===== config.mk =====
export PLATFORM = asap7
export DESIGN_NAME = sha1_job_dispatch
export DESIGN_NICKNAME = d
export VERILOG_FILES = /design/src/rtl/sha1_pkg.sv /design/src/rtl/sha1_dispatch_outreg.sv /design/src/rtl/sha1_job_dispatch.sv
export SDC_FILE = /design/constraint.sdc
export NUM_CORES = 1
export LEC_CHECK = 0
export BUFFER_PORTS_ARGS = -buffer_cell BUFx2_ASAP7_75t_R
export CELL_PAD_IN_SITES_DETAIL_PLACEMENT = 1
export CELL_PAD_IN_SITES_GLOBAL_PLACEMENT = 1
export CORE_AREA = 1 1 34.9 35.1
export CORNER = BC
export CTS_CLUSTER_DIAMETER = 15
export DETAILED_ROUTE_END_ITERATION = 8
export DIE_AREA = 0 0 35.9 36.1
export PLACE_DENSITY = 0.75
export SYNTH_ARGS = -nofsm -noshare
export SYNTH_HDL_FRONTEND = slang
export SYNTH_SLANG_ARGS = --single-unit
export TNS_END_PERCENT = 30

===== constraint.sdc =====
# times in ps, capacitances in fF
create_clock -name clk -period 250 [get_ports clk]
set_input_delay 25 -clock clk [delete_from_list [all_inputs] [get_ports clk]]
set_output_delay 25 -clock clk [all_outputs]
set_load 2 [all_outputs]

===== src/rtl/sha1_pkg.sv =====
// Shared types and constants for the SHA1 job dispatcher: FSM state encoding,
// message block width and the channel-number type.
package sha1_pkg;

    localparam int SHA1_BLOCK_W           = 512;
    localparam int SHA1_CHANNEL_NUM_TOTAL = 64;
    localparam int SHA1_CHANNEL_NUM_WIDTH = $clog2(SHA1_CHANNEL_NUM_TOTAL);

    typedef logic [SHA1_CHANNEL_NUM_WIDTH-1:0] chan_num_t;

    typedef enum logic [1:0] {
        ST_IDLE,
        ST_ALLOC,
        ST_SEND
    } state_t;

endpackage


===== src/rtl/sha1_dispatch_outreg.sv =====
// Valid/ready output stage: holds one block with its channel tag and
// first/last markers stable until the core array takes it.
module sha1_dispatch_outreg #(
    parameter int DATA_WIDTH = 512,
    parameter int CHAN_WIDTH = 6
) (
    input  logic                  clk,
    input  logic                  rst,
    input  logic                  load,
    input  logic [DATA_WIDTH-1:0] load_data,
    input  logic [CHAN_WIDTH-1:0] load_chan,
    input  logic                  load_first,
    input  logic                  load_last,
    input  logic                  out_ready,
    output logic                  out_valid,
    output logic [DATA_WIDTH-1:0] out_data,
    output logic [CHAN_WIDTH-1:0] out_chan,
    output logic                  out_first,
    output logic                  out_last
);

    always_ff @(posedge clk) begin
        if (rst) begin
            out_valid <= 1'b0;
            out_data  <= '0;
            out_chan  <= '0;
            out_first <= 1'b0;
            out_last  <= 1'b0;
        end else if (load) begin
            out_valid <= 1'b1;
            out_data  <= load_data;
            out_chan  <= load_chan;
            out_first <= load_first;
            out_last  <= load_last;
        end else if (out_ready) begin
            out_valid <= 1'b0;
        end
    end

endmodule


===== src/rtl/sha1_job_dispatch.sv =====
// Message dispatcher: pops one free channel per message, tags every block of the
// message with it, and tracks allocated channels. SHA1_DISPATCH_STATS_EN adds counters.
module sha1_job_dispatch
    import sha1_pkg::*;
#(
    parameter int CHANNEL_NUM_TOTAL = SHA1_CHANNEL_NUM_TOTAL,
    parameter int CHANNEL_NUM_WIDTH = $clog2(CHANNEL_NUM_TOTAL),
    parameter int DATA_WIDTH        = SHA1_BLOCK_W
) (
    input  logic                         clk,
    input  logic                         rst,
    input  logic                         in_valid,
    output logic                         in_ready,
    input  logic [DATA_WIDTH-1:0]        in_data,
    input  logic                         in_first,
    input  logic                         in_last,
    input  logic                         chan_fifo_empty,
    input  logic [CHANNEL_NUM_WIDTH-1:0] chan_fifo_dout,
    output logic                         chan_fifo_rd_ena,
    input  logic                         chan_release,
    output logic                         out_valid,
    input  logic                         out_ready,
    output logic [DATA_WIDTH-1:0]        out_data,
    output logic [CHANNEL_NUM_WIDTH-1:0] out_chan,
    output logic                         out_first,
    output logic                         out_last,
    output logic [CHANNEL_NUM_WIDTH:0]   outstanding,
    output logic                         proto_err
`ifdef SHA1_DISPATCH_STATS_EN
    ,
    output logic [31:0]                  stat_msg_cnt,
    output logic [31:0]                  stat_stall_cnt
`endif
);

    localparam logic [CHANNEL_NUM_WIDTH:0] OUT_MAX = CHANNEL_NUM_TOTAL[CHANNEL_NUM_WIDTH:0];

    state_t                         state_reg, state_next;
    logic [CHANNEL_NUM_WIDTH-1:0]   cur_chan_reg;
    logic                           first_pend_reg;
    logic [CHANNEL_NUM_WIDTH:0]     outstanding_reg, outstanding_next;
    logic                           proto_err_reg;
    logic                           accept;
    logic                           fsm_err;
    logic                           cnt_err;
    logic                           send_ready;

    assign send_ready = !out_valid || out_ready;

    // Combinational outputs are forced idle while rst is high so nothing pops during reset.
    always_comb begin
        state_next       = state_reg;
        in_ready         = 1'b0;
        chan_fifo_rd_ena = 1'b0;
        accept           = 1'b0;
        fsm_err          = 1'b0;
        if (!rst) begin
            case (state_reg)
                ST_IDLE: begin
                    if (in_valid && !in_first) begin
                        in_ready = 1'b1;
                        fsm_err  = 1'b1;
                    end else if (in_valid) begin
                        state_next = ST_ALLOC;
                    end
                end
                ST_ALLOC: begin
                    if (!chan_fifo_empty) begin
                        chan_fifo_rd_ena = 1'b1;
                        state_next       = ST_SEND;
                    end
                end
                ST_SEND: begin
                    in_ready = send_ready;
                    accept   = in_valid && send_ready;
                    fsm_err  = accept && in_first && !first_pend_reg;
                    if (accept && in_last) begin
                        state_next = ST_IDLE;
                    end
                end
                default: state_next = ST_IDLE;
            endcase
        end
    end

    // Pop and release in the same cycle cancel; underflow and overflow saturate and flag.
    always_comb begin
        outstanding_next = outstanding_reg;
        cnt_err          = 1'b0;
        if (chan_fifo_rd_ena && !chan_release) begin
            if (outstanding_reg == OUT_MAX) begin
                cnt_err = 1'b1;
            end else begin
                outstanding_next = outstanding_reg + 1'b1;
            end
        end else if (!chan_fifo_rd_ena && chan_release) begin
            if (outstanding_reg == '0) begin
                cnt_err = 1'b1;
            end else begin
                outstanding_next = outstanding_reg - 1'b1;
            end
        end
    end

    always_ff @(posedge clk) begin
        if (rst) begin
            state_reg       <= ST_IDLE;
            cur_chan_reg    <= '0;
            first_pend_reg  <= 1'b0;
            outstanding_reg <= '0;
            proto_err_reg   <= 1'b0;
        end else begin
            state_reg       <= state_next;
            outstanding_reg <= outstanding_next;
            if (chan_fifo_rd_ena) begin
                cur_chan_reg   <= chan_fifo_dout;
                first_pend_reg <= 1'b1;
            end else if (accept) begin
                first_pend_reg <= 1'b0;
            end
            if (fsm_err || cnt_err) begin
                proto_err_reg <= 1'b1;
            end
        end
    end

    assign outstanding = outstanding_reg;
    assign proto_err   = proto_err_reg;

    sha1_dispatch_outreg #(
        .DATA_WIDTH (DATA_WIDTH),
        .CHAN_WIDTH (CHANNEL_NUM_WIDTH)
    ) u_outreg (
        .clk        (clk),
        .rst        (rst),
        .load       (accept),
        .load_data  (in_data),
        .load_chan  (cur_chan_reg),
        .load_first (first_pend_reg),
        .load_last  (in_last),
        .out_ready  (out_ready),
        .out_valid  (out_valid),
        .out_data   (out_data),
        .out_chan   (out_chan),
        .out_first  (out_first),
        .out_last   (out_last)
    );

`ifdef SHA1_DISPATCH_STATS_EN
    logic [31:0] stat_msg_cnt_reg;
    logic [31:0] stat_stall_cnt_reg;

    always_ff @(posedge clk) begin
        if (rst) begin
            stat_msg_cnt_reg   <= '0;
            stat_stall_cnt_reg <= '0;
        end else begin
            if (chan_fifo_rd_ena) begin
                stat_msg_cnt_reg <= stat_msg_cnt_reg + 32'd1;
            end
            if (state_reg == ST_ALLOC && chan_fifo_empty) begin
                stat_stall_cnt_reg <= stat_stall_cnt_reg + 32'd1;
            end
        end
    end

    assign stat_msg_cnt   = stat_msg_cnt_reg;
    assign stat_stall_cnt = stat_stall_cnt_reg;
`endif

endmodule


# Word-level counts from Yosys, hierarchy flattened
# Index checks and enable logic that the tools add are counted.
# totals
reg_bits	538
in_bits	526
word_cells	69
# classes
n_reduce_logical	21
mux	27
eq_ne	9
addsub	2
# op_table
operator	count
$mux 7	4
$mux 1	16
$ne 2x2->1 const B	6
$mux 2	4
$add 7x1->7 const B	1
$eq 7x7->1 const B	1
$logic_and 1x1->1	7
$logic_not 7->1	1
$sub 7x1->7 const B	1
$pmux 2 s3	1
$reduce_bool 2->1	3
$logic_not 1->1	5
$pmux 1 s2	2
$reduce_and 4->1	1
$reduce_and 3->1	1
$eq 2x1->1 const B	1
$eq 2x2->1 const B	1
$logic_not 2->1	1
$logic_or 1x1->1	2

# Logic depth before layout (Yosys ltp)
# logic_depth
word_depth	8
mapped_depth	10

# By module
# Synthesis repeated with hierarchy kept, for this count alone.
# unflattened
cells_unflattened	2906
hier_area_um2	357.370
# by_module_without_submodules
mod	area_each_um2	n_inst	seq_area_each_um2	cells_each
sha1_dispatch_outreg	342.222	1	151.924	2778
sha1_job_dispatch	15.149	1	4.957	128

# Worst setup path before layout
# No wires, ideal clock.
# synth_timing
path_type	register to register
from	register state_reg[0]
to	register outstanding_reg[6], in the netlist outstanding[6]
path_buffers	0
t_arrival_ps	214.1
slack_ps	20.6
stages_incl_launch_ff	10
setup_ps	15.3
period_less_slack_ps	229.4
path_cell_list	DFFHQNx1 -> OR2x2 -> OR3x2 -> INVx6 -> FAx1 -> INVx1 -> OR3x1 -> OA33x2 -> OAI21x1 -> AND3x1
# synth_between
elab_chain_len	7
# synth_rtl
element	line_no	text
from (decl)	sha1_job_dispatch.sv:38	state_t state_reg, state_next;
from (signal assigned)	sha1_job_dispatch.sv:113	state_reg <= state_next;
$eq 2x1->1 *	sha1_job_dispatch.sv:58	case (state_reg)
$mux 1 *	sha1_job_dispatch.sv:58	
$mux 1 *	sha1_job_dispatch.sv:57	if (!rst) begin
$logic_not 1->1	sha1_job_dispatch.sv:96	end else if (!chan_fifo_rd_ena && chan_release) begin
$logic_and 1x1->1	sha1_job_dispatch.sv:96	
$reduce_bool 2->1 (no line)	--	
$reduce_and 3->1 (no line)	--	
to (signal assigned)	sha1_job_dispatch.sv:114	outstanding_reg <= outstanding_next;
to (decl)	sha1_job_dispatch.sv:41	logic [CHANNEL_NUM_WIDTH:0] outstanding_reg, outstanding_next;
# Mark *: on every way between the ends. The rest lies on a longest branch, timed or not.
# A chain may end at the register's enable or synchronous reset.

# Worst setup path after layout
# layout_timing
from	register u_outreg.out_valid
to	register u_outreg.out_data[137]
# layout_between
elab_chain_len	5
# layout_rtl
element	line_no	text
from (decl)	sha1_dispatch_outreg.sv:15	output logic out_valid,
from (signal assigned)	sha1_dispatch_outreg.sv:24	out_valid <= 1'b0;
from (signal assigned)	sha1_dispatch_outreg.sv:30	out_valid <= 1'b1;
from (signal assigned)	sha1_dispatch_outreg.sv:36	out_valid <= 1'b0;
$logic_not 1->1	sha1_job_dispatch.sv:48	assign send_ready = !out_valid || out_ready;
$logic_or 1x1->1	sha1_job_dispatch.sv:48	
$logic_and 1x1->1	sha1_job_dispatch.sv:75	accept = in_valid && send_ready;
$mux 1	sha1_job_dispatch.sv:58	
$mux 1	sha1_job_dispatch.sv:57	
to (signal assigned)	sha1_dispatch_outreg.sv:31	out_data <= load_data;
to (decl)	sha1_dispatch_outreg.sv:16	output logic [DATA_WIDTH-1:0] out_data,
# No other way between the ends.

==> impl_metrics.py <==
metrics = {
    "cells_and_area": {
        "n_fill_cell": 8101,
        "diodes": 0,
        "final_cells": 5343,
        "largest_register_ffs": 512,
        "synthToLayoutAreaGrowth_pct": 67.36,
        "drive_above_1_share": 0.6744,
        "final_net_count": 5533,
        "mostFrequentLayoutCells": "2,694 x BUFx2, 538 x DFFHQNx1, 533 x INVx1",
        "final_common_cell": "BUFx2",
    },
    "sta": {
        "hold_violations": 246,
        "fin_crit_sh": 1.036,
        "rsz0062_at_grt": "yes",
        "maxSlewHeadroom": 0.1606,
        "slew_viol_final": 0,
        "finalSetupTns_ps": -225.7,
        "max_clock_freq_mhz": 3861,
        "whs_ps": -17.74,
        "fin_skew_ps": 15.10,
        "setup_violations": 76,
        "worst_slew_pin_slew_ps": 268.6,
        "min_period_ps": 259.0,
        "fin_ws_ps": -8.982,
    },
    "routing": {
        "vias_per_cell": 7.174,
        "first_pass_iters": 5,
        "dr_total_vias": 38330,
        "drc": 0,
        "wl_mm": 16.88,
        "ant_nets": 0,
        "dr.first_iter.drc_count": 760,
        "routedWlPerCell_um": 3.159,
    },
    "grt": {
        "grt_max_degree": 99,
        "grt_use_m4": 0.06654,
        "overflow": 0,
        "grt_first_pass_wirelength_mm": 18.78,
        "grtUsageTotal": 0.1165,
        "grt_pass1_vias": 30380,
        "grtUsagem3": 0.2159,
        "top_usage_layer": "M2",
        "m2_usage": 0.2375,
    },
    "critical_path": {
        "crit_fanout": 30,
        "arrival_ps": 334,
        "crit_required_ps": 325,
        "start_kind": "flip-flop",
        "crit_path_end_kind": "flip-flop",
        "r2r_cells": 7,
        "worstSetupPathType": "flip-flop to flip-flop",
    },
    "clocking": {
        "cts_tree": "built",
        "numCtsBuffers": 30,
        "clock-sinks": 538,
        "clk_pin_slew_ps": 20,
        "cts_root_buf": "BUFx8",
        "clock_latency_ps": 88,
        "htree_levels": 1,
        "clockBufferDepth": 3,
    },
    "placed_design": {
        "dp.cells": 3652,
        "dpl.hpwl_mm": 8.740,
        "place_congestion": 0.6073,
        "portBuffers": 1056,
    },
    "power_and_ir_drop": {
        "p_leak_nw": 361.9,
        "vdd_drop_max_mv": 6.375,
        "clkPwrFrac": 0.329,
        "comb_power_share": 0.222,
        "power_frac_seq": 0.449,
        "switching_share": 0.2680,
        "p_int_w": 0.005628,
        "powerDensity_nw_per_um2": 14670,
        "p_switching_w": 0.002061,
    },
    "outcome": {
        "violations": "negative hold slack, negative setup slack",
        "outcome": "complete, but fails checks",
    },
    "synth": {
        "syn_area_per_cell_um2": 0.1288,
        "ys_async_sr_fraction": 0,
        "seq_area_frac_synth": 0.5009,
        "synth_cell_type_count": 32,
        "ys_ff_latch": 538,
        "yosys_warnings": 1,
        "ys.flop_type": "DFFHQNx1",
        "syn_inst": 2432,
        "synth_fp_nets": 2959,
        "synth.cell_area_um2": 313.2,
    },
    "flow_run": {
        "cap_violations": 0,
    },
    "floorplanning": {
        "io_pins": 1057,
        "die_h_um": 36.10,
        "coreArea_um2": 1152,
        "row_count": 126,
        "start_util": 0.2719,
        "dieArea_um2": 1296,
        "die_w_um": 35.90,
    },
    "worst_hold_path": {
        "holdPathStages": 4,
        "hp-class": "input pin to flip-flop",
    },
}
==> power by group through the flow <==
stage / Combinational (W) / Sequential (W) / Clock (W)
3_3_place_gp: 0.00105 / 0.00356 / 0
6_report: 0.00170 / 0.00345 / 0.00253
3_5_place_dp: 0.00105 / 0.00356 / 0
4_1_cts: 0.00132 / 0.00345 / 0.00253
5_1_grt: 0.00175 / 0.00346 / 0.00261
2_1_floorplan: 0.000675 / 0.00356 / 0
==> path summary, 6_finish.rpt <==
kind | startpoint | endpoint | slack (ps)
worst max-delay path | u_outreg.out_valid$_SDFFE_PP0P_ | u_outreg.out_data[137]$_SDFFE_PP0P_ | -9
worst max register to register | u_outreg.out_valid$_SDFFE_PP0P_ | u_outreg.out_data[137]$_SDFFE_PP0P_ | -9
worst min-delay path | in_data[40] | u_outreg.out_data[40]$_SDFFE_PP0P_ | -18
worst min register to register | u_outreg.out_first$_SDFFE_PP0P_ | u_outreg.out_first$_SDFFE_PP0P_ | 53
==> stage by stage <==
stage	setup slack [ps]	utilization	instance area, um^2	power, W	hold slack, ps
6_report	-8.982	0.4551	524.2	0.007690	-17.74
5_1_grt	-18.95	0.4551	524.2	0.007813	-22.51
4_1_cts	-7.847	0.3983	458.8	0.007301	-49.97
3_5_place_dp	20.37	0.3398	391.4	0.004613	47.52
3_3_place_gp	22.74	0.3398	391.4	0.004611	47.34
2_1_floorplan	20.60	-	313.2	0.004238	33.76
==> cells in the mapped netlist, types with 4 or more instances <==
library cell | count | area (um^2)
AND3x1 | 5 | 0.4374
AO21x1 | 518 | 45.31
INVx1 | 535 | 23.40
NAND2x1 | 19 | 1.662
OR4x2 | 5 | 0.5832
NOR2x1 | 5 | 0.4374
BUFx3 | 34 | 2.974
BUFx2 | 201 | 14.65
AND2x2 | 4 | 0.3499
DFFHQNx1 | 538 | 156.9
OR3x1 | 6 | 0.5249
OA211x2 | 528 | 61.59
==> routing by layer <==
layer	part of all wire	wire length [um]
M7	0	0
M6	0.00036	6
M4	0.16	2647
M3	0.48	8163
M5	0.067	1137
M2	0.29	4922
==> kinds of logic (layout without fill, tap and decap cells) <==
| group | after synthesis | count (layout) | share of synthesized area |
|---|---|---|---|
| AOI/OAI and AO/OA | 1063 | 1063 | 0.3484 |
| adders and majority gates | 1 | 1 | 0.0006517 |
| xor gates and xnor gates | 2 | 2 | 0.001024 |
| buffers and inverters | 773 | 3368 | 0.1323 |
| DFF | 538 | 538 | 0.5009 |
| and+or+nand+nor | 55 | 55 | 0.01676 |
==> critical path: stages (launching register included) <==
cell,delay [ps]
DFFHQNx1,42
OR2x2,22
AND3x4,23
BUFx4f,20
BUFx10,28
BUFx4f,35
AO21x1,20
OA211x2,27
==> repair_timing <==
item                                    CTS  global route
hold endpoints to repair                530           524
cloned                                    1             1
setup buffers                             2             0
hold buffers                            743           891
pin swaps                                 4             2
gates resized for setup                  21             8
endpoints found under the setup margin    2           186
==> final cells by class <==
| class | instances | area, um^2 | share of cell area |
|---|---|---|---|
| Clock buffer | 44 | 10.98 | 0.02094 |
| Clock inverter | 9 | 1.108 | 0.002114 |
| Inverter | 536 | 23.56 | 0.04495 |
| Multi-Input combinational cell | 1121 | 115.1 | 0.2195 |
| Sequential cell | 538 | 156.9 | 0.2993 |
| Tap cell | 316 | 9.215 | 0.01758 |
| Timing Repair Buffer | 2779 | 207.4 | 0.3956 |
Note: power is estimated with default switching activity, not from simulation.
